--- src/rtl/sm83_alu_seq.sv ---
// sm83_alu_seq: valid/ready micro-sequencer that drives sm83_alu through load-A, load-B, mux.
// Optional macro SM83_ALU_SEQ_PIPE_EN lets DONE accept the next request (4-cycle issue).
module sm83_alu_seq #(
    parameter int DATA_W = 8
) (
    input  logic              clk,
    input  logic              reset_n,
    input  logic              req_valid,
    output logic              req_ready,
    input  logic [2:0]        req_op,
    input  logic [DATA_W-1:0] req_a,
    input  logic [DATA_W-1:0] req_b,
    input  logic              req_cin,
    output logic              rsp_valid,
    input  logic              rsp_ready,
    output logic [DATA_W-1:0] rsp_result,
    output logic              rsp_z,
    output logic              rsp_n,
    output logic              rsp_h,
    output logic              rsp_c,
    output logic              rsp_wb,
    output logic [DATA_W-1:0] alu_op,
    output logic              alu_load_a,
    output logic              alu_load_b,
    output logic              alu_mux,
    output logic              alu_negate,
    output logic              alu_carry_in,
    input  logic [DATA_W-1:0] alu_result,
    input  logic              alu_carry,
    input  logic              alu_halfcarry,
    input  logic              alu_zero
);

    if (DATA_W != 8) begin : g_width_check
        $error("sm83_alu_seq supports DATA_W == 8 only");
    end

    typedef enum logic [2:0] {IDLE, LD_A, LD_B, EXEC, DONE} state_e;
    typedef enum logic [2:0] {
        OP_ADD = 3'd0, OP_ADC = 3'd1, OP_SUB = 3'd2, OP_SBC = 3'd3,
        OP_CP  = 3'd4, OP_INC = 3'd5, OP_DEC = 3'd6, OP_RSV = 3'd7
    } op_e;

    function automatic logic op_negates(input op_e op);
        return (op == OP_SUB) || (op == OP_SBC) || (op == OP_CP) || (op == OP_DEC);
    endfunction

    function automatic logic op_carry_in(input op_e op, input logic cin);
        logic ci;
        case (op)
            OP_ADC:                ci = cin;
            OP_SUB, OP_CP, OP_DEC: ci = 1'b1;
            OP_SBC:                ci = ~cin;
            default:               ci = 1'b0;
        endcase
        return ci;
    endfunction

    state_e            state_q, state_d;
    op_e               op_q, op_d;
    logic [DATA_W-1:0] a_q, a_d, b_q, b_d;
    logic              cin_q, cin_d;
    logic [DATA_W-1:0] result_q, result_d;
    logic              z_q, z_d, n_q, n_d, h_q, h_d, c_q, c_d, wb_q, wb_d;
    logic              rsp_valid_q, rsp_valid_d;
    logic [DATA_W-1:0] alu_op_q, alu_op_d;
    logic              load_a_q, load_a_d, load_b_q, load_b_d, mux_q, mux_d;
    logic              negate_q, negate_d, carry_in_q, carry_in_d;
    logic              accept;

`ifdef SM83_ALU_SEQ_PIPE_EN
    assign req_ready = (state_q == IDLE) || ((state_q == DONE) && rsp_ready);
`else
    assign req_ready = (state_q == IDLE);
`endif
    assign accept = req_valid && req_ready;

    always_comb begin
        state_d  = state_q;
        op_d     = op_q;
        a_d      = a_q;
        b_d      = b_q;
        cin_d    = cin_q;
        result_d = result_q;
        z_d      = z_q;
        n_d      = n_q;
        h_d      = h_q;
        c_d      = c_q;
        wb_d     = wb_q;

        if (accept) begin
            op_d  = (op_e'(req_op) == OP_RSV) ? OP_ADD : op_e'(req_op);
            a_d   = req_a;
            b_d   = req_b;
            cin_d = req_cin;
        end

        unique case (state_q)
            IDLE: if (accept) state_d = LD_A;
            LD_A: state_d = LD_B;
            LD_B: state_d = EXEC;
            EXEC: begin
                state_d  = DONE;
                result_d = alu_result;
                z_d      = alu_zero;
                n_d      = op_negates(op_q);
                // the ALU reports carry/half-carry; negated ops need borrow instead
                h_d      = alu_halfcarry ^ op_negates(op_q);
                case (op_q)
                    OP_ADD, OP_ADC:        c_d = alu_carry;
                    OP_SUB, OP_SBC, OP_CP: c_d = ~alu_carry;
                    default:               c_d = cin_q;
                endcase
                wb_d = (op_q != OP_CP);
            end
            DONE: if (rsp_ready) state_d = accept ? LD_A : IDLE;
            default: state_d = IDLE;
        endcase

        // outputs are registered, so decode them from the state being entered
        rsp_valid_d = (state_d == DONE);
        load_a_d    = (state_d == LD_A);
        load_b_d    = (state_d == LD_B);
        mux_d       = (state_d == EXEC);
        negate_d    = ((state_d == LD_B) || (state_d == EXEC)) && op_negates(op_d);
        carry_in_d  = ((state_d == LD_B) || (state_d == EXEC)) && op_carry_in(op_d, cin_d);
        alu_op_d    = '0;
        if (state_d == LD_A) begin
            alu_op_d = a_d;
        end else if (state_d == LD_B) begin
            alu_op_d = ((op_d == OP_INC) || (op_d == OP_DEC)) ? DATA_W'(1) : b_d;
        end
    end

    always_ff @(posedge clk or negedge reset_n) begin
        if (!reset_n) begin
            state_q     <= IDLE;
            op_q        <= OP_ADD;
            a_q         <= '0;
            b_q         <= '0;
            cin_q       <= 1'b0;
            result_q    <= '0;
            z_q         <= 1'b0;
            n_q         <= 1'b0;
            h_q         <= 1'b0;
            c_q         <= 1'b0;
            wb_q        <= 1'b0;
            rsp_valid_q <= 1'b0;
            alu_op_q    <= '0;
            load_a_q    <= 1'b0;
            load_b_q    <= 1'b0;
            mux_q       <= 1'b0;
            negate_q    <= 1'b0;
            carry_in_q  <= 1'b0;
        end else begin
            state_q     <= state_d;
            op_q        <= op_d;
            a_q         <= a_d;
            b_q         <= b_d;
            cin_q       <= cin_d;
            result_q    <= result_d;
            z_q         <= z_d;
            n_q         <= n_d;
            h_q         <= h_d;
            c_q         <= c_d;
            wb_q        <= wb_d;
            rsp_valid_q <= rsp_valid_d;
            alu_op_q    <= alu_op_d;
            load_a_q    <= load_a_d;
            load_b_q    <= load_b_d;
            mux_q       <= mux_d;
            negate_q    <= negate_d;
            carry_in_q  <= carry_in_d;
        end
    end

    assign rsp_valid    = rsp_valid_q;
    assign rsp_result   = result_q;
    assign rsp_z        = z_q;
    assign rsp_n        = n_q;
    assign rsp_h        = h_q;
    assign rsp_c        = c_q;
    assign rsp_wb       = wb_q;
    assign alu_op       = alu_op_q;
    assign alu_load_a   = load_a_q;
    assign alu_load_b   = load_b_q;
    assign alu_mux      = mux_q;
    assign alu_negate   = negate_q;
    assign alu_carry_in = carry_in_q;

endmodule

--- config.mk ---
export PLATFORM = asap7
export DESIGN_NAME = sm83_alu_seq
export DESIGN_NICKNAME = d
export VERILOG_FILES = /design/src/rtl/sm83_alu_seq.sv
export SDC_FILE = /design/constraint.sdc
export NUM_CORES = 1
export LEC_CHECK = 0
export BUFFER_PORTS_ARGS = -buffer_cell BUFx4_ASAP7_75t_R
export CAP_MARGIN = 20
export CORE_ASPECT_RATIO = 0.9
export CORE_UTILIZATION = 52
export CORNER = BC
export CTS_CLUSTER_DIAMETER = 50
export DETAILED_ROUTE_END_ITERATION = 7
export HOLD_SLACK_MARGIN = 2.0
export PLACE_DENSITY_LB_ADDON = 0.2
export SLEW_MARGIN = 20
export SYNTH_ARGS = -nofsm -noshare
export SYNTH_HDL_FRONTEND = slang
export SYNTH_SLANG_ARGS = --single-unit
--- constraint.sdc ---
# times in ps, capacitances in fF
create_clock -name clk -period 250 [get_ports clk]
set_clock_uncertainty 5 [all_clocks]
set_input_delay 25 -clock clk [delete_from_list [all_inputs] [get_ports clk]]
set_output_delay 25 -clock clk [all_outputs]
set_load 0.5 [all_outputs]
======== Word-level counts from Yosys, hierarchy flattened ========
Cells that the tools add are included.
cells by class
  equality and inequality tests ........... 21
  mux-type cells .......................... 14
  bitwise logic cells ..................... 3
  reduce and logical (&&, ||, !) cells .... 16
operator list
  cell                                                  number
  2-to-1 mux 8 bit                                      5
  equality test 3 x 2 -> 1 bit (second input constant)  8
  equality test 3 bit (second input constant)           8
  case mux 3 bit (5 select lines)                       1
  equality test 3 x 1 -> 1 bit (second input constant)  4
  2-to-1 mux 3 bit                                      4
  logical OR 1 bit                                      8
  zero test 3 bit                                       2
  OR reduction 3 bit                                    2
  logical AND 1 bit                                     3
  inequality test 3 bit (second input constant)         1
  case mux 1 bit (3 select lines)                       1
  2-to-1 mux 1 bit                                      2
  inverter 1 bit                                        2
  case mux 1 bit (2 select lines)                       1
  OR reduction 2 bit                                    1
  XOR 1 bit                                             1
word-level totals
  flip-flop bits (word level) ............. 50
  bits of input ports ..................... 35
  logic and storage cells ................. 72

======== Longest topological paths before layout ========
Gate-level depths: netlist of the first run.
  depth in word-level cells ............... 8
  mapped depth ............................ 9

======== Worst setup path before layout of the first run ========
Ideal clock, no wire load.
  kind .................................... flip-flop to flip-flop
  start point ............................. register rsp_valid (netlist name)
  end point ............................... register carry_in_q, in the netlist alu_carry_in
  library setup time ...................... 14.7 ps
  arrival time ............................ 188.5 ps
  required time ........................... 230.3 ps
  path slack .............................. 41.8 ps
  cell stages (with the launch flop) ...... 10
  buffers on the path ..................... 2
  clock period less this slack ............ 208.2 ps
  path through ............................ DFFASRHQNx1 > AND3x1 > BUFx6f > NAND2x2 > INVx5 > OR2x2 > OA21x2 > BUFx6f > AND4x1 > OA31x2
RTL lines
  element                 RTL line  source
  end signal: assignment  173       carry_in_q <= carry_in_d;
  end: declaration        68        logic negate_q, negate_d, carry_in_q, carry_in_d;

==> results of run 1 <==
[flip-flops by register name, indices dropped and copies added, names as in the netlist]
name / flops
op_q: 3
cin_q: 1
alu_negate: 1
alu_load_a: 1
state_q: 2
rsp_result: 8
rsp_h: 1
alu_carry_in: 1
alu_mux: 1
alu_op: 8
rsp_wb: 1
rsp_valid: 1
b_q: 8
rsp_c: 1
rsp_z: 1
rsp_n: 1
alu_load_b: 1
[worst max-delay path by stage]
stage	slack (ps)	endpoint	from	cells after the start
global placement	34	alu_carry_in	rsp_valid	8
CTS	25	alu_carry_in	rsp_valid	8
global route	18	alu_carry_in	rsp_valid	8
detailed placement	30	alu_carry_in	rsp_valid	8
finish	23	alu_carry_in	rsp_valid	8
floorplan	42	alu_carry_in	rsp_valid	9
[kinds of logic (layout without fill, tap and decap cells)]
logic type | after synthesis | in the layout | synth area share [%]
AOI/OAI and AO/OA | 47 | 47 | 18.3
xor gates and xnor gates | 3 | 3 | 1.76
buffers and inverters | 44 | 130 | 8.81
DFF | 41 | 41 | 56.9
other | 1 | 41 | 0.160
and+or+nand+nor | 42 | 42 | 14.1
[what timing repair did]
action	CTS	global route
setup endpoints to repair	0	0
hold endpoints to repair	59	1
setup buffers	0	0
hold buffers	19	1
[worst register-to-register path: stages (launching register included)]
cell and delay (ps):
DFFASRHQNx1 59, AND3x1 26, NAND2x2 25, INVx5 15
OR2x2 19, OA21x2 15, INVx2 7, AND4x1 24
OA31x2 20
[per-layer routing]
layer	vias to the layer above	routed length, um
M1	776	-
M2	1056	189
M3	129	252
M4	37	59
M5	0	31
M6	0	0
M7	-	0
[layout by cell type, fill, tap and decap left out]
cell,Yosys,final
BUFx4,0,62
AND2x2,13,13
AO22x2,1,1
XNOR2x2,1,1
DFFASRHQNx1,41,41
OA21x2,15,15
AO32x1,7,7
XOR2x2,2,2
INVx2,3,3
TIEHIx1,1,41
OAI21x1,1,1
INVx1,34,34
NAND2x1,11,11
NOR2x1,1,1
BUFx2,2,28
BUFx3,1,2
AND3x1,4,4
AO21x1,14,14
OA31x2,1,1
NOR3x1,1,1
OR3x1,2,2
OR4x1,1,1
AOI21x1,5,5
NAND2x2,1,1
OR2x2,6,6
AND4x1,2,2
OA211x2,3,3
INVx5,1,1
[per-stage QoR]
| step | setup WS [ps] | power (W) | util (%) | std cells | hold WS (ps) |
|---|---|---|---|---|---|
| after global placement | 34.4 | 0.00107 | 71.3 | 326 | 34.5 |
| after global routing | 17.9 | 0.00124 | 75.3 | 354 | 4.50 |
| after detailed placement | 29.5 | 0.00108 | 71.3 | 326 | 35.0 |
| after floorplan | 41.8 | 0.000904 | - | 218 | 3.10 |
| final | 23.1 | 0.00119 | 75.3 | 354 | 7.31 |
| after CTS | 25.4 | 0.00120 | 75.1 | 353 | 3.01 |
[final cells by class]
class,count,area (um2)
repair buffers,84,7.96
clock buffers,8,0.583
inverters,38,1.76
flip-flops and latches,41,15.5
fillers,269,12.6
multi-input cells,92,9.32
tie cells,41,1.79
well taps,50,1.46
[power groups by stage]
stage	logic [W]	clock network, W	registers [W]
2_1_floorplan	0.000448	0	0.000456
3_3_place_gp	0.000607	0	0.000462
3_5_place_dp	0.000614	0	0.000464
4_1_cts	0.000622	0.000120	0.000456
5_1_grt	0.000649	0.000125	0.000463
6_report	0.000620	0.000117	0.000457
==> results.json, run 1 <==
{
  "cp_top_family": "simple AND/OR/NAND/NOR gates",
  "clkSlewWorstSetupHoldPaths_ps": 26,
  "vias": 1998,
  "r2r-end": "alu_carry_in",
  "cts_max_level": 2,
  "endpoint_kind": "flip-flop",
  "critPathRequiredTime_ps": 271,
  "port_buffers": 62,
  "worst_slew_pin_slew_ps": 90.0,
  "synth-seq-area-share_pct": 56.9,
  "cts_sinks": 41,
  "ant_nets": 0,
  "placed_cell_area_um2": 36.4,
  "grt_overflow": 0,
  "crit_fanout": 11,
  "gp_congestion": 0.527,
  "yosysMostFrequentCell": "DFFASRHQNx1",
  "switching_share_pct": 33.5,
  "ir_worst_vdd_mv": 6.80,
  "grt_pass1_wl_um": 873,
  "switchingPower_w": 0.000400,
  "grt_use_m2_pct": 18.0,
  "drt_pass1_iterations": 2,
  "final_area_um2": 38.4,
  "top_level_ports": 63,
  "die_w_um": 9.64,
  "rsz0062_at_grt": "no",
  "r2r_setup_slack_ps": 23,
  "cts_tree": "done",
  "nets": 338,
  "cts_buffers": 5,
  "avgSynthCellArea_um2": 0.153,
  "synth_seq_cells": 41,
  "core_area_um2": 51.0,
  "area_growth_pct": 40.7,
  "slew_violations": 0,
  "max_cap_viol_count": 0,
  "pwr-share-clk_pct": 9.8,
  "grtUsagem4_pct": 3.20,
  "p_leak_nw": 18.5,
  "clock_latency_ps": 38,
  "hold_violations": 0,
  "die_h_um": 8.87,
  "netlist.area_leader.share_pct": 56.9,
  "path_cells": "AND3x1 -> NAND2x2 -> INVx5 -> OR2x2 -> OA21x2 -> INVx2 -> AND4x1 -> OA31x2",
  "crit_buf_inv": 2,
  "startpoint_type": "flip-flop",
  "globalRoute.busiestLayer": "M2",
  "grt_max_degree": 42,
  "hpwlAfterDp_um": 387,
  "max_slew_margin_pct": 71.9,
  "layout-drive-gt1-share_pct": 45.7,
  "syn_area_um2": 27.3,
  "m3_usage_pct": 15.3,
  "slowest_stage": "DFFASRHQNx1",
  "setup_violations": 0,
  "outcome": "complete, no violations",
  "rows": 25,
  "synthFlopType": "DFFASRHQNx1",
  "synth_cell_type_count": 29,
  "p_seq_share_pct": 38.2,
  "grt_pass1_vias": 1930,
  "reg2reg_from": "rsp_valid",
  "hold_path.class": "input port to async pin",
  "root_buffer": "BUFx2",
  "vias_per_cell": 5.64,
  "internal_power_w": 0.000794,
  "finalCritPeriodShare_pct": 90.8,
  "p_comb_share_pct": 52.0,
  "worstSetupPathType": "flip-flop to flip-flop",
  "synth_common_cells": "DFFASRHQNx1 (41), INVx1 (34), OA21x2 (15)",
  "reg2reg_depth": 8,
  "setup_tns_ps": 0,
  "max_freq_mhz": 4410,
  "arrival_ps": 247,
  "diodes": 0,
  "drt_iter0_drc": 55,
  "initial_core_util_pct": 53.5,
  "powerDensity_nw_per_um2": 31100,
  "yosysTopAreaCell": "DFFASRHQNx1",
  "min_period_ps": 227,
  "routed_wl_um": 533,
  "synth_area_leaders": "DFFASRHQNx1 (57%), OA21x2 (5.6%), INVx1 (5.4%), AO21x1 (4.5%), AND2x2 (4.2%)",
  "drc": 0,
  "synthArstFlopShare_pct": 100,
  "cts_max_path_buffers": 2,
  "wl_per_cell_um": 1.51,
  "syn_inst": 178,
  "yosysWarnings": 1,
  "cp_slowest_stage_delay_ps": 59,
  "die_area_um2": 85.5,
  "cts-resized-gates": 0,
  "grt_util_all_layers_pct": 8.13
}
(Power assumes the default switching activity.)
==> inputs of run 2 (changes only) <==
--- a/config.mk
+++ b/config.mk
@@ -5,10 +5,10 @@
 export SDC_FILE = /design/constraint.sdc
 export NUM_CORES = 1
 export LEC_CHECK = 0
-export BUFFER_PORTS_ARGS = -buffer_cell BUFx4_ASAP7_75t_R
+export BUFFER_PORTS_ARGS = -buffer_cell BUFx2_ASAP7_75t_R
 export CAP_MARGIN = 20
 export CORE_ASPECT_RATIO = 0.9
-export CORE_UTILIZATION = 52
+export CORE_UTILIZATION = 47
 export CORNER = BC
 export CTS_CLUSTER_DIAMETER = 50
 export DETAILED_ROUTE_END_ITERATION = 7
==> constraint.sdc (replaced) <==
# times in ps, capacitances in fF
create_clock -name clk -period 180 [get_ports clk]
set_clock_uncertainty 5 [all_clocks]
set_input_delay 18 -clock clk [delete_from_list [all_inputs] [get_ports clk]]
set_output_delay 18 -clock clk [all_outputs]
set_load 0.5 [all_outputs]
==> results.json, run 2 (same netlist as run 1, synthesis figures left out) <==
{
  "vias": 2158,
  "die_area_um2": 92.6,
  "hold_path.class": "input port to async pin",
  "clkSlewWorstSetupHoldPaths_ps": 28,
  "die_w_um": 10.0,
  "nets": 377,
  "startpoint_type": "flip-flop",
  "core_area_um2": 56.1,
  "ant_nets": 0,
  "hold_violations": 2,
  "outcome": "finished, violations left",
  "slew_violations": 0,
  "cts_buffers": 5,
  "violations": "negative hold slack, negative setup slack",
  "rsz0062_at_grt": "yes",
  "worstSetupPathType": "flip-flop to flip-flop",
  "gp_congestion": 0.521,
  "initial_core_util_pct": 48.7,
  "diodes": 0,
  "die_h_um": 9.23,
  "final_cell_mix": "BUFx2 (114), DFFASRHQNx1 (41), TIEHIx1 (41), INVx1 (34), OA21x2 (15)",
  "min_period_ps": 190,
  "layout-drive-gt1-share_pct": 52.5,
  "grt_pass1_wl_um": 908,
  "grt_pass1_vias": 2117,
  "drt_iter0_drc": 37,
  "port_buffers": 62,
  "wl_per_cell_um": 1.37,
  "reg2reg_from": "rsp_valid",
  "r2r-end": "alu_carry_in",
  "clock_latency_ps": 39,
  "drt_pass1_iterations": 3,
  "grt_overflow": 0,
  "cts_max_level": 2,
  "rows": 26,
  "final_cell_count_no_fill": 395,
  "powerDensity_nw_per_um2": 42300,
  "max_cap_viol_count": 0,
  "routed_wl_um": 540,
  "cts_sinks": 41,
  "root_buffer": "BUFx2",
  "finalCritPeriodShare_pct": 106,
  "max_slew_margin_pct": 54.3,
  "cts_tree": "done",
  "grt_max_degree": 42,
  "area_growth_pct": 46.5,
  "grt_util_all_layers_pct": 7.52,
  "hpwlAfterDp_um": 384,
  "place_ws_ps": -10.2,
  "max_freq_mhz": 5260,
  "endpoint_kind": "flip-flop",
  "cts_max_path_buffers": 2,
  "worst_slew_pin_slew_ps": 146,
  "final_common_cell": "BUFx2",
  "p_leak_nw": 19.1,
  "ir_worst_vdd_mv": 10.1,
  "top_level_ports": 63,
  "setup_slack_ps": -10.2,
  "drc": 0,
  "hold_ws_ps": -1.12,
  "critPathRequiredTime_ps": 202,
  "vias_per_cell": 5.46,
  "setup_violations": 10,
  "dp_cells": 338,
  "reg2reg_depth": 7,
  "r2r_setup_slack_ps": -10,
  "crit_fanout": 6,
  "arrival_ps": 212
}
==> run 2: area by class of cell <==
cell class                 instances  area, um2
sequential                        41       15.5
clock buffer                       6      0.539
clock inverter                     2      0.160
multi-input combinational         92       9.45
tap                               52       1.52
timing repair buffer             123       9.23
fill                             301       16.1
tie                               41       1.79
inverter                          38       1.78
==> run 2: layer usage <==
layer	track usage, %	up-vias	wire length, um	share of wire, %
M1	-	854	-	-
M6	0	0	0	0
M7	0	-	0	0
M3	14.8	144	256	47
M5	3.31	0	31	5.7
M2	15.7	1127	178	33
M4	3.21	33	73	14
==> run 2: worst max path at each step <==
stage | startpoint | to | slack (ps) | depth (start not counted)
2_1_floorplan | rsp_valid | alu_carry_in | -28 | 9
3_3_place_gp | state_q[0] | alu_carry_in | -7 | 7
3_5_place_dp | state_q[0] | alu_carry_in | -10 | 7
4_1_cts | rsp_valid | alu_carry_in | -10 | 7
5_1_grt | rsp_valid | alu_carry_in | -14 | 7
6_report | rsp_valid | alu_carry_in | -10 | 7
==> run 2: repair_timing <==
| item | CTS | global route |
|---|---|---|
| resized for setup | 4 | 1 |
| hold endpoints to repair | 70 | 0 |
| pin swaps | 6 | 0 |
| setup buffers | 1 | 1 |
| hold buffers | 47 | 0 |
| setup endpoints to repair | 11 | 10 |
==> run 2: metrics by stage <==
stage / TNS [ps] / instance area [um2] / total power, W / utilization (%)
after floorplan: -185 / 29.1 / 0.00126 / -
after global placement: -11.5 / 35.5 / 0.00146 / 63.3
after CTS: -30.3 / 39.8 / 0.00169 / 71.0
final: -38.9 / 40.0 / 0.00169 / 71.3
after global routing: -76.4 / 40.0 / 0.00176 / 71.3
after detailed placement: -28.7 / 35.5 / 0.00147 / 63.3
==> run 2: report_power, final <==
group | switching [W] | internal, W | total (W)
sequential | 0.0000725 | 0.000547 | 0.000619
combinational | 0.000398 | 0.000493 | 0.000891
clock | 0.000114 | 0.0000695 | 0.000184
total | 0.000585 | 0.00111 | 0.00169
==> run 2: critical path, cell delays in order (launching register included) <==
cell and delay, ps:
DFFASRHQNx1 47, AND3x2 27, NAND2x2 12, INVx5 8, OR2x2 14, OA21x2 20, AND4x1 24, OA31x2 20
==> inputs of run 3 (changes only) <==
--- a/config.mk
+++ b/config.mk
@@ -5,7 +5,7 @@
 export SDC_FILE = /design/constraint.sdc
 export NUM_CORES = 1
 export LEC_CHECK = 0
-export BUFFER_PORTS_ARGS = -buffer_cell BUFx2_ASAP7_75t_R
+export BUFFER_PORTS_ARGS = -buffer_cell BUFx4_ASAP7_75t_R
 export CAP_MARGIN = 20
 export CORE_ASPECT_RATIO = 0.9
 export CORE_UTILIZATION = 47
@@ -14,6 +14,7 @@
 export DETAILED_ROUTE_END_ITERATION = 7
 export HOLD_SLACK_MARGIN = 2.0
 export PLACE_DENSITY_LB_ADDON = 0.2
+export SKIP_LAST_GASP = 1
 export SLEW_MARGIN = 20
 export SYNTH_ARGS = -nofsm -noshare
 export SYNTH_HDL_FRONTEND = slang
==> results.json, run 3 (same netlist as run 1, synthesis figures left out) <==
{
  "max_cap_viol_count": 0,
  "die_h_um": 9.23,
  "gp_congestion": 0.517,
  "cts_tree": "done",
  "critPathRequiredTime_ps": 201,
  "worst_slew_pin_slew_ps": 134,
  "startpoint_type": "flip-flop",
  "final_cell_count_no_fill": 383,
  "final_cell_mix": "BUFx4 (62), BUFx2 (45), DFFASRHQNx1 (41), TIEHIx1 (41), INVx1 (34)",
  "powerDensity_nw_per_um2": 42600,
  "wl_m4_um": 63,
  "setup_tns_ps": -30.0,
  "outcome": "finished, violations left",
  "crit_buf_inv": 2,
  "max_freq_mhz": 5260,
  "setup_violations": 9,
  "vias": 2107,
  "endpoint_kind": "flip-flop",
  "rsz0062_at_grt": "yes",
  "grt_util_all_layers_pct": 7.24,
  "cts_sinks": 41,
  "initial_core_util_pct": 48.7,
  "path_cells": "AND3x2 -> NAND2x2 -> BUFx3 -> OA21x2 -> INVx2 -> AND4x1 -> OA31x2",
  "root_buffer": "BUFx2",
  "p_leak_nw": 20.3,
  "max_slew_margin_pct": 58.2,
  "slew_violations": 0,
  "p_total_w": 0.00173,
  "wl_m3_um": 246,
  "hold_violations": 0,
  "placed_cell_area_um2": 37.1,
  "die_area_um2": 92.6,
  "wl_per_cell_um": 1.37,
  "violations": "negative setup slack",
  "nets": 366,
  "hold_path.class": "input port to flip-flop",
  "cp_slowest_stage_delay_ps": 46,
  "cp_top_family": "simple AND/OR/NAND/NOR gates",
  "m2_length_um": 186,
  "min_period_ps": 190,
  "die_w_um": 10.0,
  "finalCritPeriodShare_pct": 106,
  "clkSlewWorstSetupHoldPaths_ps": 27,
  "hold_ws_ps": 3.46,
  "final_area_um2": 40.8,
  "drt_iter0_drc": 52,
  "crit_fanout": 5,
  "setup_slack_ps": -10.3,
  "worstSetupPathType": "flip-flop to flip-flop",
  "clock_latency_ps": 39,
  "grt_pass1_wl_um": 876,
  "layout-drive-gt1-share_pct": 50.8,
  "area_growth_pct": 49.2,
  "hpwlAfterDp_um": 383,
  "drc": 0,
  "drt_pass1_iterations": 4,
  "ant_nets": 0,
  "cts_max_level": 2,
  "cts_max_path_buffers": 2,
  "routed_wl_um": 526,
  "slowest_stage": "DFFASRHQNx1",
  "port_buffers": 62,
  "dp_cells": 336,
  "vias_per_cell": 5.50,
  "final_common_cell": "BUFx4",
  "ir_worst_vdd_mv": 11.9,
  "top_level_ports": 63,
  "diodes": 0,
  "core_area_um2": 56.1,
  "grt_pass1_vias": 2072,
  "grt_overflow": 0,
  "grt_max_degree": 42,
  "cts_buffers": 5,
  "arrival_ps": 211,
  "rows": 26
}
run 3: final timing paths:
check | start | endpoint | slack (ps) | depth (start not counted)
min in group asynchronous | reset_n | rsp_result[7] | 19 | 3
worst max-delay path | state_q[0] | alu_carry_in | -10 | 7
worst max register to register | state_q[0] | alu_carry_in | -10 | 7
worst min-delay path | req_a[7] | alu_op[7] | 3 | 3
max in group asynchronous | reset_n | alu_negate | 120 | 3
worst min register to register | rsp_wb | rsp_wb | 35 | 1
run 3: what timing repair did:
item | CTS | global route
pin swaps | 0 | 0
hold buffers | 35 | 5
endpoints found under the hold margin | 67 | 5
setup buffers | 0 | 0
resized for setup | 1 | 1
setup endpoints to repair | 10 | 11
run 3: area by class of cell:
cell class                      instances  area, um2
Sequential cell                        41       15.5
Fill cell                             271       15.4
Timing Repair Buffer                  112       10.1
Multi-Input combinational cell         92       9.35
Tie cell                               41       1.79
Inverter                               38       1.76
Tap cell                               52       1.52
Clock buffer                            6      0.598
Clock inverter                          1     0.0729
run 3: worst min-delay path: stages:
cell    delay, ps
BUFx2          10
BUFx4          17
AO32x1         17
run 3: per-layer routing:
layer	global-route usage, %	part of all wire [%]	up-vias
M2	15.3	35	1091
M4	2.67	12	34
M6	0	0	0
M3	14.2	47	151
M5	3.40	5.7	0
M7	0	0	-
M1	-	-	831
run 3: power breakdown:
group | leakage (nW) | switching, W | internal [W]
clock network | 0.495 | 0.000108 | 0.0000783
registers | 4.69 | 0.0000719 | 0.000547
logic | 15.1 | 0.000386 | 0.000543
total | 20.3 | 0.000566 | 0.00117
run 3: metrics by stage:
step,setup slack [ps],utilization (%)
3_3_place_gp,-6.98,66.2
5_1_grt,-14.7,72.6
6_report,-10.3,72.6
3_5_place_dp,-8.59,66.2
2_1_floorplan,-28.2,-
4_1_cts,-9.53,72.0
